File: src/rtl/tone_player.sv
// tone_player
//   Plays one note per valid/ready handshake on the speaker pin. The note's
//   tone word sets the divider preload, and its duration sets the number of
//   beat ticks it lasts. After each note comes a programmable silent gap and
//   then a one-cycle done pulse.
//
//   State table:
//     state  | meaning
//     IDLE   | waiting for a note; note_ready high
//     PLAY   | divider running; one beat tick consumed per tick_en
//     GAP    | silent; counting GAP_TICKS beat ticks before done
//
// Ports:
//   CLK, RST     clock and asynchronous active-low reset
//   tick_en      beat strobe, one CLK wide
//   abort        synchronous stop of the current note (no done pulse)
//   note_valid   note offered; accepted when note_ready is also high
//   note_ready   high only in IDLE
//   note_tn      divider preload (0 = rest)
//   note_dur     note length in beat ticks
//   SPKS         one-cycle pulse per divider overflow
//   SPK          square wave that toggles on every overflow
//   busy         high in PLAY and GAP
//   done         one-cycle pulse when a note and its gap complete
module tone_player #(
  parameter int CNT_W     = 11,
  parameter int DUR_W     = 8,
  parameter int GAP_TICKS = 1
) (
  input  logic             CLK,
  input  logic             RST,
  input  logic             tick_en,
  input  logic             abort,
  input  logic             note_valid,
  output logic             note_ready,
  input  logic [CNT_W-1:0] note_tn,
  input  logic [DUR_W-1:0] note_dur,
  output logic             SPKS,
  output logic             SPK,
  output logic             busy,
  output logic             done
);

  localparam int GAP_W = (GAP_TICKS > 1) ? $clog2(GAP_TICKS + 1) : 1;
  localparam logic [GAP_W-1:0] GAP_LD = GAP_W'(GAP_TICKS);

  typedef enum logic [1:0] {S_IDLE, S_PLAY, S_GAP} state_t;

  state_t             r_state;
  state_t             w_state_nxt;
  logic               w_accept;
  logic               w_done_nxt;
  logic               w_play_run;
  logic [CNT_W-1:0]   r_tn;
  logic [CNT_W-1:0]   r_div;
  logic [DUR_W-1:0]   r_dur;
  logic [GAP_W-1:0]   r_gap;
  logic               r_spks;
  logic               r_spk;
  logic               r_busy;
  logic               r_done;

  always_ff @(posedge CLK or negedge RST) begin
    if (!RST) r_state <= S_IDLE;
    else      r_state <= w_state_nxt;
  end

  // abort is checked first in every state so it wins over tick_en and accept.
  always_comb begin
    w_state_nxt = r_state;
    w_accept    = 1'b0;
    w_done_nxt  = 1'b0;
    unique case (r_state)
      S_IDLE: begin
        if (note_valid && !abort) begin
          w_accept = 1'b1;
          if (note_dur != '0)      w_state_nxt = S_PLAY;
          else if (GAP_TICKS != 0) w_state_nxt = S_GAP;
          else                     w_done_nxt  = 1'b1;
        end
      end
      S_PLAY: begin
        if (abort) begin
          w_state_nxt = S_IDLE;
        end else if (tick_en && (r_dur == DUR_W'(1))) begin
          if (GAP_TICKS != 0) begin
            w_state_nxt = S_GAP;
          end else begin
            w_state_nxt = S_IDLE;
            w_done_nxt  = 1'b1;
          end
        end
      end
      S_GAP: begin
        if (abort) begin
          w_state_nxt = S_IDLE;
        end else if (tick_en && (r_gap == GAP_W'(1))) begin
          w_state_nxt = S_IDLE;
          w_done_nxt  = 1'b1;
        end
      end
      default: w_state_nxt = S_IDLE;
    endcase
    w_play_run = (r_state == S_PLAY) && (w_state_nxt == S_PLAY);
  end

  // Speaker outputs are only driven while staying in PLAY; any exit from
  // PLAY (end of note, abort) forces them low on the same edge.
  always_ff @(posedge CLK or negedge RST) begin
    if (!RST) begin
      r_tn   <= '0;
      r_div  <= '0;
      r_dur  <= '0;
      r_gap  <= '0;
      r_spks <= 1'b0;
      r_spk  <= 1'b0;
      r_busy <= 1'b0;
      r_done <= 1'b0;
    end else begin
      r_done <= w_done_nxt;
      r_busy <= (w_state_nxt != S_IDLE);
      if (w_accept) begin
        r_tn   <= note_tn;
        r_div  <= note_tn;
        r_dur  <= note_dur;
        r_spks <= 1'b0;
        r_spk  <= 1'b0;
      end else if (w_play_run) begin
        if (tick_en) r_dur <= r_dur - DUR_W'(1);
        if (r_tn == '0) begin
          r_spks <= 1'b0;
          r_spk  <= 1'b0;
        end else if (r_div == '1) begin
          r_div  <= r_tn;
          r_spks <= 1'b1;
          r_spk  <= ~r_spk;
        end else begin
          r_div  <= r_div + CNT_W'(1);
          r_spks <= 1'b0;
        end
      end else begin
        r_spks <= 1'b0;
        r_spk  <= 1'b0;
      end
      // Gap counter is preloaded whenever not in GAP, so it is ready on entry.
      if (r_state != S_GAP) r_gap <= GAP_LD;
      else if (tick_en)     r_gap <= r_gap - GAP_W'(1);
    end
  end

  assign note_ready = (r_state == S_IDLE);
  assign SPKS       = r_spks;
  assign SPK        = r_spk;
  assign busy       = r_busy;
  assign done       = r_done;

endmodule

File: config.mk
export PLATFORM = ihp-sg13g2
export DESIGN_NAME = tone_player
export DESIGN_NICKNAME = d
export VERILOG_FILES = /design/src/rtl/tone_player.sv
export SDC_FILE = /design/constraint.sdc
export NUM_CORES = 1
export LEC_CHECK = 0
export ABC_AREA = 1
export BUFFER_PORTS_ARGS = -buffer_cell sg13g2_buf_2
export CORE_UTILIZATION = 40
export DETAILED_ROUTE_END_ITERATION = 8
export HOLD_SLACK_MARGIN = 0.1
export PLACE_DENSITY = 0.72
export SYNTH_ARGS = -nofsm -noshare
export SYNTH_HDL_FRONTEND = slang
export SYNTH_SLANG_ARGS = --single-unit
File: constraint.sdc
create_clock -name CLK -period 3.48 [get_ports CLK]
set_input_delay 1.044 -clock CLK [delete_from_list [all_inputs] [get_ports CLK]]
set_output_delay 1.044 -clock CLK [all_outputs]
set_load 0.02 [all_outputs]
==> run metrics, run 1 <==
final-report setup violation count 0; final wirelength about 6.5 mm; Static Leak 295 nW; Yosys cell types 24; post-synthesis instance total approximately 250; Final ANT Viol Nets 0; CTS tree built; Switching Fraction 0.226; initial core utilization 0.422; WP data arrival 2.21 ns; flop-to-flop setup slack 1.85 ns; hold path depth 2; Flop pwr share 0.644; Syn Area/Cell around 14 µm²; R2R Path Start r_div[0]$_DFFE_PN0P_; peak supply drop roughly 1800 µV; Hold EP r_div[7]$_DFFE_PN0P_; status finished, final reports clean; dominant cell type by area after synthesis dfrbpq_1; top-area cell type share of the netlist area 0.501; routed via count between 1.5k and 2k; worst slack at placement approximately 1.1 ns; I/O Pins 29; Pwr Density ~270 nW/µm²; chip height approximately 130 µm; Int Power ~870 µW; # diodes 0; YS warnings 1; Layout Cells excl Fill approximately 310; placed cell count 293; Die W 130 µm; grt ovf 0; critical hold path startpoint r_div[7]$_DFFE_PN0P_; Cell Area, Synth around 3600 µm²; root buf cell buf_4; largest net degree at the start of global routing 9; routability cong. between 0.4 and 0.5; Seq/Total Area, Yosys 0.501; Clock Sinks 37; Max Clk Rate ~480 MHz; post-DR wirelength/cell 21.4 µm; register area ~1800 µm²; part of the power in the clock network 0.175; # rows 24; CP Capture Type flop; hold_buf cts 0; FF-to-FF End r_div[8]$_DFFE_PN0P_; maximum clock insertion buffer count 2; Tcrit/Tclk final 0.604; Setup CP Type input port to flop; vias per inst approximately 5.8; vias in the first global route about 1.8k; Area Growth Syn to Fin 13.1%; Final Skew approximately 0.0086 ns; post_cts resized 0; Period minus WS final between 2 and 2.5 ns; startpoint types input port; net count after synthesis ~280; port bufs 28; max cap viols 0; Initial DRC Count between 100 and 150; drt first pass iters 4; clock buffer count from CTS 9; Synth area leaders dfrbpq_1, nor2_1, nand2_1; postcts setup bufs 0; Hold WS 0.313 ns; Synth Register Bits 37; Worst EP required between 3 and 4 ns; Clock Pin Slew Worst Setup and Hold Paths about 0.04 ns; Final nets 328; reg2reg path depth 11; GRT Total Usage 0.0557; final hold violations 0; Hold WC Path Type flop to flop; initial antenna violation count 0; area of the multi-input gates around 1600 µm²; Net Sw Power around 250 µW; tapcell count 0; Final Core Density 0.477; DIE AREA ~17,000 µm²; Skew-Pair Late Insertion Delay between 0.2 and 0.25 ns; setup ws final approximately 1.4 ns; Logic pwr share 0.180; FILL cells ~530; CTS H-tree depth 3; max-fanout violation count 0; Post-Route Setup TNS 0 ns; placed wire-length estimate roughly 5.2 mm; Slew Limit Headroom 0.898; share of layout cells above drive strength 1 0.151; global-route wire length before repair around 11 mm; Worst-Margin Slew between 0.2 and 0.3 ns; Critical Path Fanout Max 8; RSZ-0062 raised after global routing no; area of the core approximately 8600 µm²; max-slew violation total from the final report 0; Remaining DRCs 0
per-stage QoR:
| stage | power [mW] | area, µm² |
|---|---|---|
| after floorplan | 0.867 | 3620 |
| final | 1.12 | 4090 |
| after global routing | 1.18 | 4090 |
| after detailed placement | 0.928 | 3940 |
| after CTS | 1.12 | 4090 |
| after global placement | 0.921 | 3940 |
cells in the final DEF (no fill, tap or decap), types with 3 or more instances in the layout:
cell,instances
nor2_1,41
nand2_1,39
inv_1,39
dfrbpq_1,37
buf_2,28
o21ai_1,16
buf_1,16
a21oi_1,15
nand3_1,10
a22oi_1,10
buf_4,9
nor3_1,7
nor2b_1,5
a21o_1,5
nand4_1,4
nand2b_1,4
xnor2_1,4
nor2_2,3
state kept, by name, indices dropped and copies added (netlist names):
signal	cells
done	1
SPK	1
busy	1
r_dur	8
r_tn	11
r_div	11
r_gap	1
r_state	2
SPKS	1
worst max path at each step:
stage                          start                   end  slack [ns]  cells after the start
after floorplan           note_valid  r_div[1]$_DFFE_PN0P_        1.50                      8
after global placement    note_valid  r_div[7]$_DFFE_PN0P_        1.18                     10
after detailed placement  note_valid  r_div[7]$_DFFE_PN0P_        1.13                     10
after CTS                 note_valid  r_div[7]$_DFFE_PN0P_        1.37                     10
after global routing      note_valid  r_div[6]$_DFFE_PN0P_        1.25                     10
final                     note_valid  r_div[7]$_DFFE_PN0P_        1.38                     10
metal layers:
metal   share of wire  vias to the layer above  routed length [µm]  track usage
Metal2           0.53                      777                3430        0.139
Metal4          0.021                        0                 135            0
Metal5              0                        -                   0            0
Metal1              -                      953                   -            -
Metal3           0.45                       33                2960       0.0899
power by group through the flow:
| stage | Combinational (mW) | Clock [mW] | Sequential [mW] |
|---|---|---|---|
| floorplan | 0.148 | 0 | 0.719 |
| global placement | 0.196 | 0 | 0.725 |
| detailed placement | 0.200 | 0 | 0.728 |
| CTS | 0.202 | 0.202 | 0.721 |
| global route | 0.229 | 0.220 | 0.728 |
| finish | 0.202 | 0.196 | 0.721 |
final cells by class:
type                       count  share of cell area
sequential                    37               0.443
multi-input combinational    174               0.379
timing repair buffer          44              0.0905
inverter                      38              0.0514
clock buffer                   9              0.0319
clock inverter                 3             0.00399
cells in the mapped netlist (all sizes together):
| cell | instances |
|---|---|
| nor2 | 44 |
| nand2 | 41 |
| inv | 38 |
| dfrbpq | 37 |
| o21ai | 16 |
| a21oi | 15 |
| a22oi | 10 |
| nand3 | 10 |
| nor3 | 9 |
| a21o | 5 |
| buf | 5 |
| nor2b | 5 |
| nand2b | 4 |
| nand4 | 4 |
| xnor2 | 4 |
| a221oi | 2 |
| nor4 | 2 |
| xor2 | 2 |
| nand3b | 1 |
critical path, cell delays in order:
cell and delay (ns):
buf_2 0.05, nor2b_1 0.09, nand2_1 0.11, inv_1 0.16, buf_1 0.19, buf_1 0.18, buf_1 0.17, a21oi_1 0.06
a22oi_1 0.09, a21oi_1 0.07
logic make-up (layout without fill, tap and decap cells):
logic type | after synthesis | in the layout | share of synthesized area
xor+xnor | 6 | 6 | 0.0241
compound gates | 48 | 48 | 0.133
buf+inv | 43 | 94 | 0.0698
flops | 37 | 37 | 0.501
simple gates | 120 | 120 | 0.271
Note: power is estimated with default switching activity, not from simulation.
==> run 2, diff against run 1 <==
--- a/config.mk
+++ b/config.mk
@@ -10,7 +10,7 @@
 export CORE_UTILIZATION = 40
 export DETAILED_ROUTE_END_ITERATION = 8
 export HOLD_SLACK_MARGIN = 0.1
-export PLACE_DENSITY = 0.72
+export PLACE_DENSITY = 0.74
 export SYNTH_ARGS = -nofsm -noshare
 export SYNTH_HDL_FRONTEND = slang
 export SYNTH_SLANG_ARGS = --single-unit
==> constraint.sdc (replaced) <==
create_clock -name CLK -period 1.69 [get_ports CLK]
set_input_delay 0.507 -clock CLK [delete_from_list [all_inputs] [get_ports CLK]]
set_output_delay 0.507 -clock CLK [all_outputs]
set_load 0.02 [all_outputs]
==> run metrics, run 2 (same netlist as run 1, synthesis figures left out) <==
max cap viols 0; Post-Route Setup TNS 0 ns; # diodes 0; Period minus WS final 1.45 ns; post_cts resized 0; status finished, final reports clean; largest net degree at the start of global routing 9; Die W between 100 and 150 µm; CTS tree built; Critical Path Fanout Max 8; Hold WC Path Type flop to flop; Final ANT Viol Nets 0; Max Clk Rate about 690 MHz; Setup CP Type flop to flop; max-fanout violation count 0; biggest registers after layout r_div (11), r_tn (11), r_dur (8); Remaining DRCs 0; routed via count roughly 1.8k; CTS H-tree depth 3; area of the core ~8600 µm²; global-route wire length before repair 10.5 mm; chip height 130 µm; DIE AREA ~17,000 µm²; WP data arrival ~1.6 ns; max-slew violation total from the final report 0; Clock Pin Slew Worst Setup and Hold Paths roughly 0.04 ns; CP Capture Type flop; placed wire-length estimate 4.94 mm; RSZ-0062 raised after global routing no; clock buffer count from CTS 9; initial antenna violation count 0; Area after DPL roughly 4000 µm²; DRT Metal2 WL around 3.1 mm; postcts setup bufs 0; startpoint types flop; final hold violations 0; Area Growth Syn to Fin 14.9%; Pwr Density about 550 nW/µm²; Detail Route Metal4 WL about 130 µm; tapcell count 0; Final Skew ~0.0054 ns; most frequent cells in the layout nor2_1, nand2_1, inv_1; Initial DRC Count about 110; vias in the first global route about 1.9k; commonest non-fill, non-tap cell in the layout nor2_1; I/O Pins 29; Tcrit/Tclk final 0.856; maximum clock insertion buffer count 2; vias per inst 5.71; share of layout cells above drive strength 1 0.170; port bufs 28; final wirelength roughly 6.2 mm; Metal3 WL ~2.9 mm; # rows 24; Worst-Margin Slew between 0.2 and 0.3 ns; GRT Total Usage 0.0548; root buf cell buf_4; Static Leak roughly 300 nW; Slew Limit Headroom 0.898; Clock Sinks 37; flop-to-flop setup slack 0.24 ns; Skew-Pair Late Insertion Delay 0.23 ns; Final nets about 340; setup ws final ~0.24 ns; initial core utilization 0.422; FILL cells slightly above 500; Final Cell Area between 4000 and 5000 µm²; post-DR wirelength/cell ~20 µm; routability cong. roughly 0.48; final-report setup violation count 0; hold_buf cts 0; Hold WS 0.315 ns; Final Core Density 0.484; drt first pass iters 4; peak supply drop 4520 µV; grt ovf 0; Worst EP required between 1.5 and 2 ns; worst slack at placement between 0.1 and 0.15 ns
## run 2: cell types whose count changed in the layout (fill, tap and decap cells not counted), sizes merged
cell / delta
buf: +7
## run 2: per-stage QoR
stage | cells | total power [mW]
global placement | 300 | 1.90
global route | 312 | 2.43
finish | 312 | 2.30
detailed placement | 300 | 1.91
CTS | 312 | 2.31
floorplan | 254 | 1.78
## run 2: metal layers
| layer | vias up | GRT usage | share of wire |
|---|---|---|---|
| Metal1 | 975 | - | - |
| Metal2 | 769 | 0.127 | 0.51 |
| Metal3 | 39 | 0.0953 | 0.47 |
| Metal4 | 0 | 0 | 0.022 |
| Metal5 | - | 0 | 0 |
## run 2: final timing paths
check | startpoint | to | cells past startpoint
setup / recovery | r_div[0]$_DFFE_PN0P_ | r_div[4]$_DFFE_PN0P_ | 9
hold / removal | r_div[7]$_DFFE_PN0P_ | r_div[7]$_DFFE_PN0P_ | 2
setup reg to reg | r_div[0]$_DFFE_PN0P_ | r_div[4]$_DFFE_PN0P_ | 9
hold reg to reg | r_div[7]$_DFFE_PN0P_ | r_div[7]$_DFFE_PN0P_ | 2
max in group asynchronous | RST | r_dur[3]$_DFFE_PN0P_ | 2
min in group asynchronous | RST | r_div[2]$_DFFE_PN0P_ | 1
## run 2: layout make-up
type                            count  area [µm²]  area share
Multi-Input combinational cell    174        1550       0.373
Timing Repair Buffer               51         434       0.104
Inverter                           38         210      0.0507
Clock buffer                        9         131      0.0314
Sequential cell                    37        1810       0.436
Clock inverter                      3        16.3     0.00393
## run 2: power breakdown
| part | switching, mW | total (mW) | internal, mW |
|---|---|---|---|
| Combinational | 0.232 | 0.412 | 0.180 |
| Sequential | 0.0779 | 1.49 | 1.41 |
| Clock | 0.201 | 0.401 | 0.200 |
## run 2: critical path, cell delays in order (launching register included)
cell      delay [ns]
dfrbpq_1        0.23
nand2_2         0.10
nor3_2          0.11
nand3_1         0.16
nor3_2          0.13
nand3_1         0.17
nor2_2          0.12
buf_2           0.15
nand2_1         0.07
a21oi_1         0.09
==> run 3, diff against run 2 <==
--- a/config.mk
+++ b/config.mk
@@ -11,6 +11,7 @@
 export DETAILED_ROUTE_END_ITERATION = 8
 export HOLD_SLACK_MARGIN = 0.1
 export PLACE_DENSITY = 0.74
+export SKIP_CTS_REPAIR_TIMING = 1
 export SYNTH_ARGS = -nofsm -noshare
 export SYNTH_HDL_FRONTEND = slang
 export SYNTH_SLANG_ARGS = --single-unit
==> constraint.sdc (replaced) <==
create_clock -name CLK -period 1.3 [get_ports CLK]
set_input_delay 0.39 -clock CLK [delete_from_list [all_inputs] [get_ports CLK]]
set_output_delay 0.39 -clock CLK [all_outputs]
set_load 0.02 [all_outputs]
==> run metrics, run 3 (same netlist as run 1, synthesis figures left out) <==
status finished, final reports clean; critical hold path startpoint r_state[1]$_DFF_PN0_; Max Clk Rate a little under 800 MHz; grt ovf 0; Final Skew 0.00792 ns; Int Power 2.38 mW; DIE AREA 16,900 µm²; initial core utilization 0.422; Period minus WS final roughly 1.3 ns; Skew-Pair Late Insertion Delay 0.23 ns; Critical-path top delay cell dfrbpq_2; clock buffer count from CTS 9; maximum clock insertion buffer count 2; Layout Cells excl Fill about 340; reg2reg path depth 11; Net Sw Power between 700 and 800 µW; CP peak stage delay approximately 0.20 ns; grt peak-use layer Metal2; GR Layer Usage Metal2 0.145; placed wire-length estimate between 5 and 6 mm; Switching Fraction 0.229; Final nets approximately 360; largest net degree at the start of global routing 9; post-DR wirelength/cell 20.5 µm; area of the multi-input gates between 1500 and 2000 µm²; startpoint types flop; worst path bufs/invs 2; final-report setup violation count 0; register area 1820 µm²; Flop pwr share 0.626; # rows 24; R2R Path Start r_div[0]$_DFFE_PN0P_; area of the core about 8600 µm²; vias in the first global route 2,031; CTS H-tree depth 3; placed cell count about 320; Final ANT Viol Nets 0; commonest non-fill, non-tap cell in the layout inv_1; Pwr Density 694 nW/µm²; root buf cell buf_4; final wirelength roughly 7 mm; Die W between 100 and 150 µm; Critical Path Fanout Max 3; share of layout cells above drive strength 1 0.205; final hold violations 0; Hold WS approximately 0.31 ns; crit path from r_div[0]$_DFFE_PN0P_; RSZ-0062 raised after global routing yes; most frequent cells in the layout inv_1, nor2_1, nand2_1; peak supply drop ~4600 µV; Hold WC Path Type flop to flop; port bufs 28; Slew Limit Headroom 0.904; part of the power in the clock network 0.170; hold path depth 2; routed via count roughly 1.9k; Area Growth Syn to Fin 22.9%; initial antenna violation count 0; Clock Sinks 37; Worst EP required roughly 1.4 ns; routability cong. around 0.48; GR Util Metal3 0.101; max cap viols 0; CTS tree built; FILL cells 506; GRT Total Usage 0.0600; max-slew violation total from the final report 0; drt first pass iters 4; Static Leak 278 nW; FF-to-FF End r_div[8]$_DFFE_PN0P_; vias per inst around 5.7; Logic pwr share 0.203; biggest registers after layout r_div (11), r_tn (11), r_dur (8); Clock Pin Slew Worst Setup and Hold Paths 0.04 ns; Final Core Density 0.518; I/O Pins 29; WP data arrival ~1.4 ns; tapcell count 0; most used cell, CP nor2_2; flop-to-flop setup slack 0.03 ns; CP Capture Type flop; # diodes 0; Setup CP Type flop to flop; Top delay family on crit path simple AND/OR/NAND/NOR gates; chip height roughly 130 µm; Worst-Margin Slew about 0.24 ns; global-route wire length before repair between 10 and 15 mm; Remaining DRCs 0; Hold EP done$_DFF_PN0_; max-fanout violation count 0; Initial DRC Count 94; crit path cell chain nand2_2, nor3_2, nand3_1, nor3_2, nand3_1, nor2_2, buf_2, inv_4, nor2_2, nor2_2, nor2_2; Tcrit/Tclk final 0.976; Metal4 Use GR 0
run 3: changes by cell type in the layout (fill, tap and decap cells not counted), moves of 4 or more:
cell	delta
buf_1	+19
buf_8	+4
nor2_1	-4
nor2_2	+4
run 3: routing by layer:
metal	up-vias	routed length, µm
Metal3	40	3160
Metal4	0	196
Metal1	1020	-
Metal5	-	0
Metal2	839	3550
run 3: cell type report:
type / count / share of cell area
clock buffer: 9 / 0.0294
timing repair buffer: 75 / 0.153
clock inverter: 3 / 0.00367
inverter: 38 / 0.0482
multi-input combinational: 174 / 0.357
sequential: 37 / 0.409
run 3: stage by stage:
| step | setup TNS (ns) | instance area (µm²) | worst slack [ns] | power, mW |
|---|---|---|---|---|
| floorplan | 0 | 3620 | 0.0274 | 2.32 |
| global placement | -0.0890 | 4200 | -0.0270 | 2.50 |
| detailed placement | -1.04 | 4200 | -0.105 | 2.53 |
| CTS | 0 | 4350 | 0.0349 | 3.07 |
| global route | -0.202 | 4450 | -0.0571 | 3.26 |
| finish | 0 | 4450 | 0.0312 | 3.09 |
run 3: tightest hold or removal path: stages, from the launching register on:
cell	delay (ns)
dfrbpq_1	0.19
nand2_1	0.06
nor3_1	0.03
run 3: power groups by stage:
stage | logic (mW) | clock network, mW | registers [mW]
finish | 0.628 | 0.526 | 1.93
global route | 0.713 | 0.589 | 1.95
CTS | 0.591 | 0.545 | 1.93
detailed placement | 0.587 | 0 | 1.95
global placement | 0.564 | 0 | 1.94
floorplan | 0.398 | 0 | 1.92
run 3: how the worst max path moves through the flow:
stage | slack (ns) | cells after the start | endpoint
floorplan | 0.03 | 8 | r_div[1]$_DFFE_PN0P_
global placement | -0.03 | 11 | r_div[8]$_DFFE_PN0P_
detailed placement | -0.11 | 10 | r_div[2]$_DFFE_PN0P_
CTS | 0.03 | 9 | r_div[0]$_DFFE_PN0P_
global route | -0.06 | 9 | r_div[0]$_DFFE_PN0P_
finish | 0.03 | 11 | r_div[8]$_DFFE_PN0P_
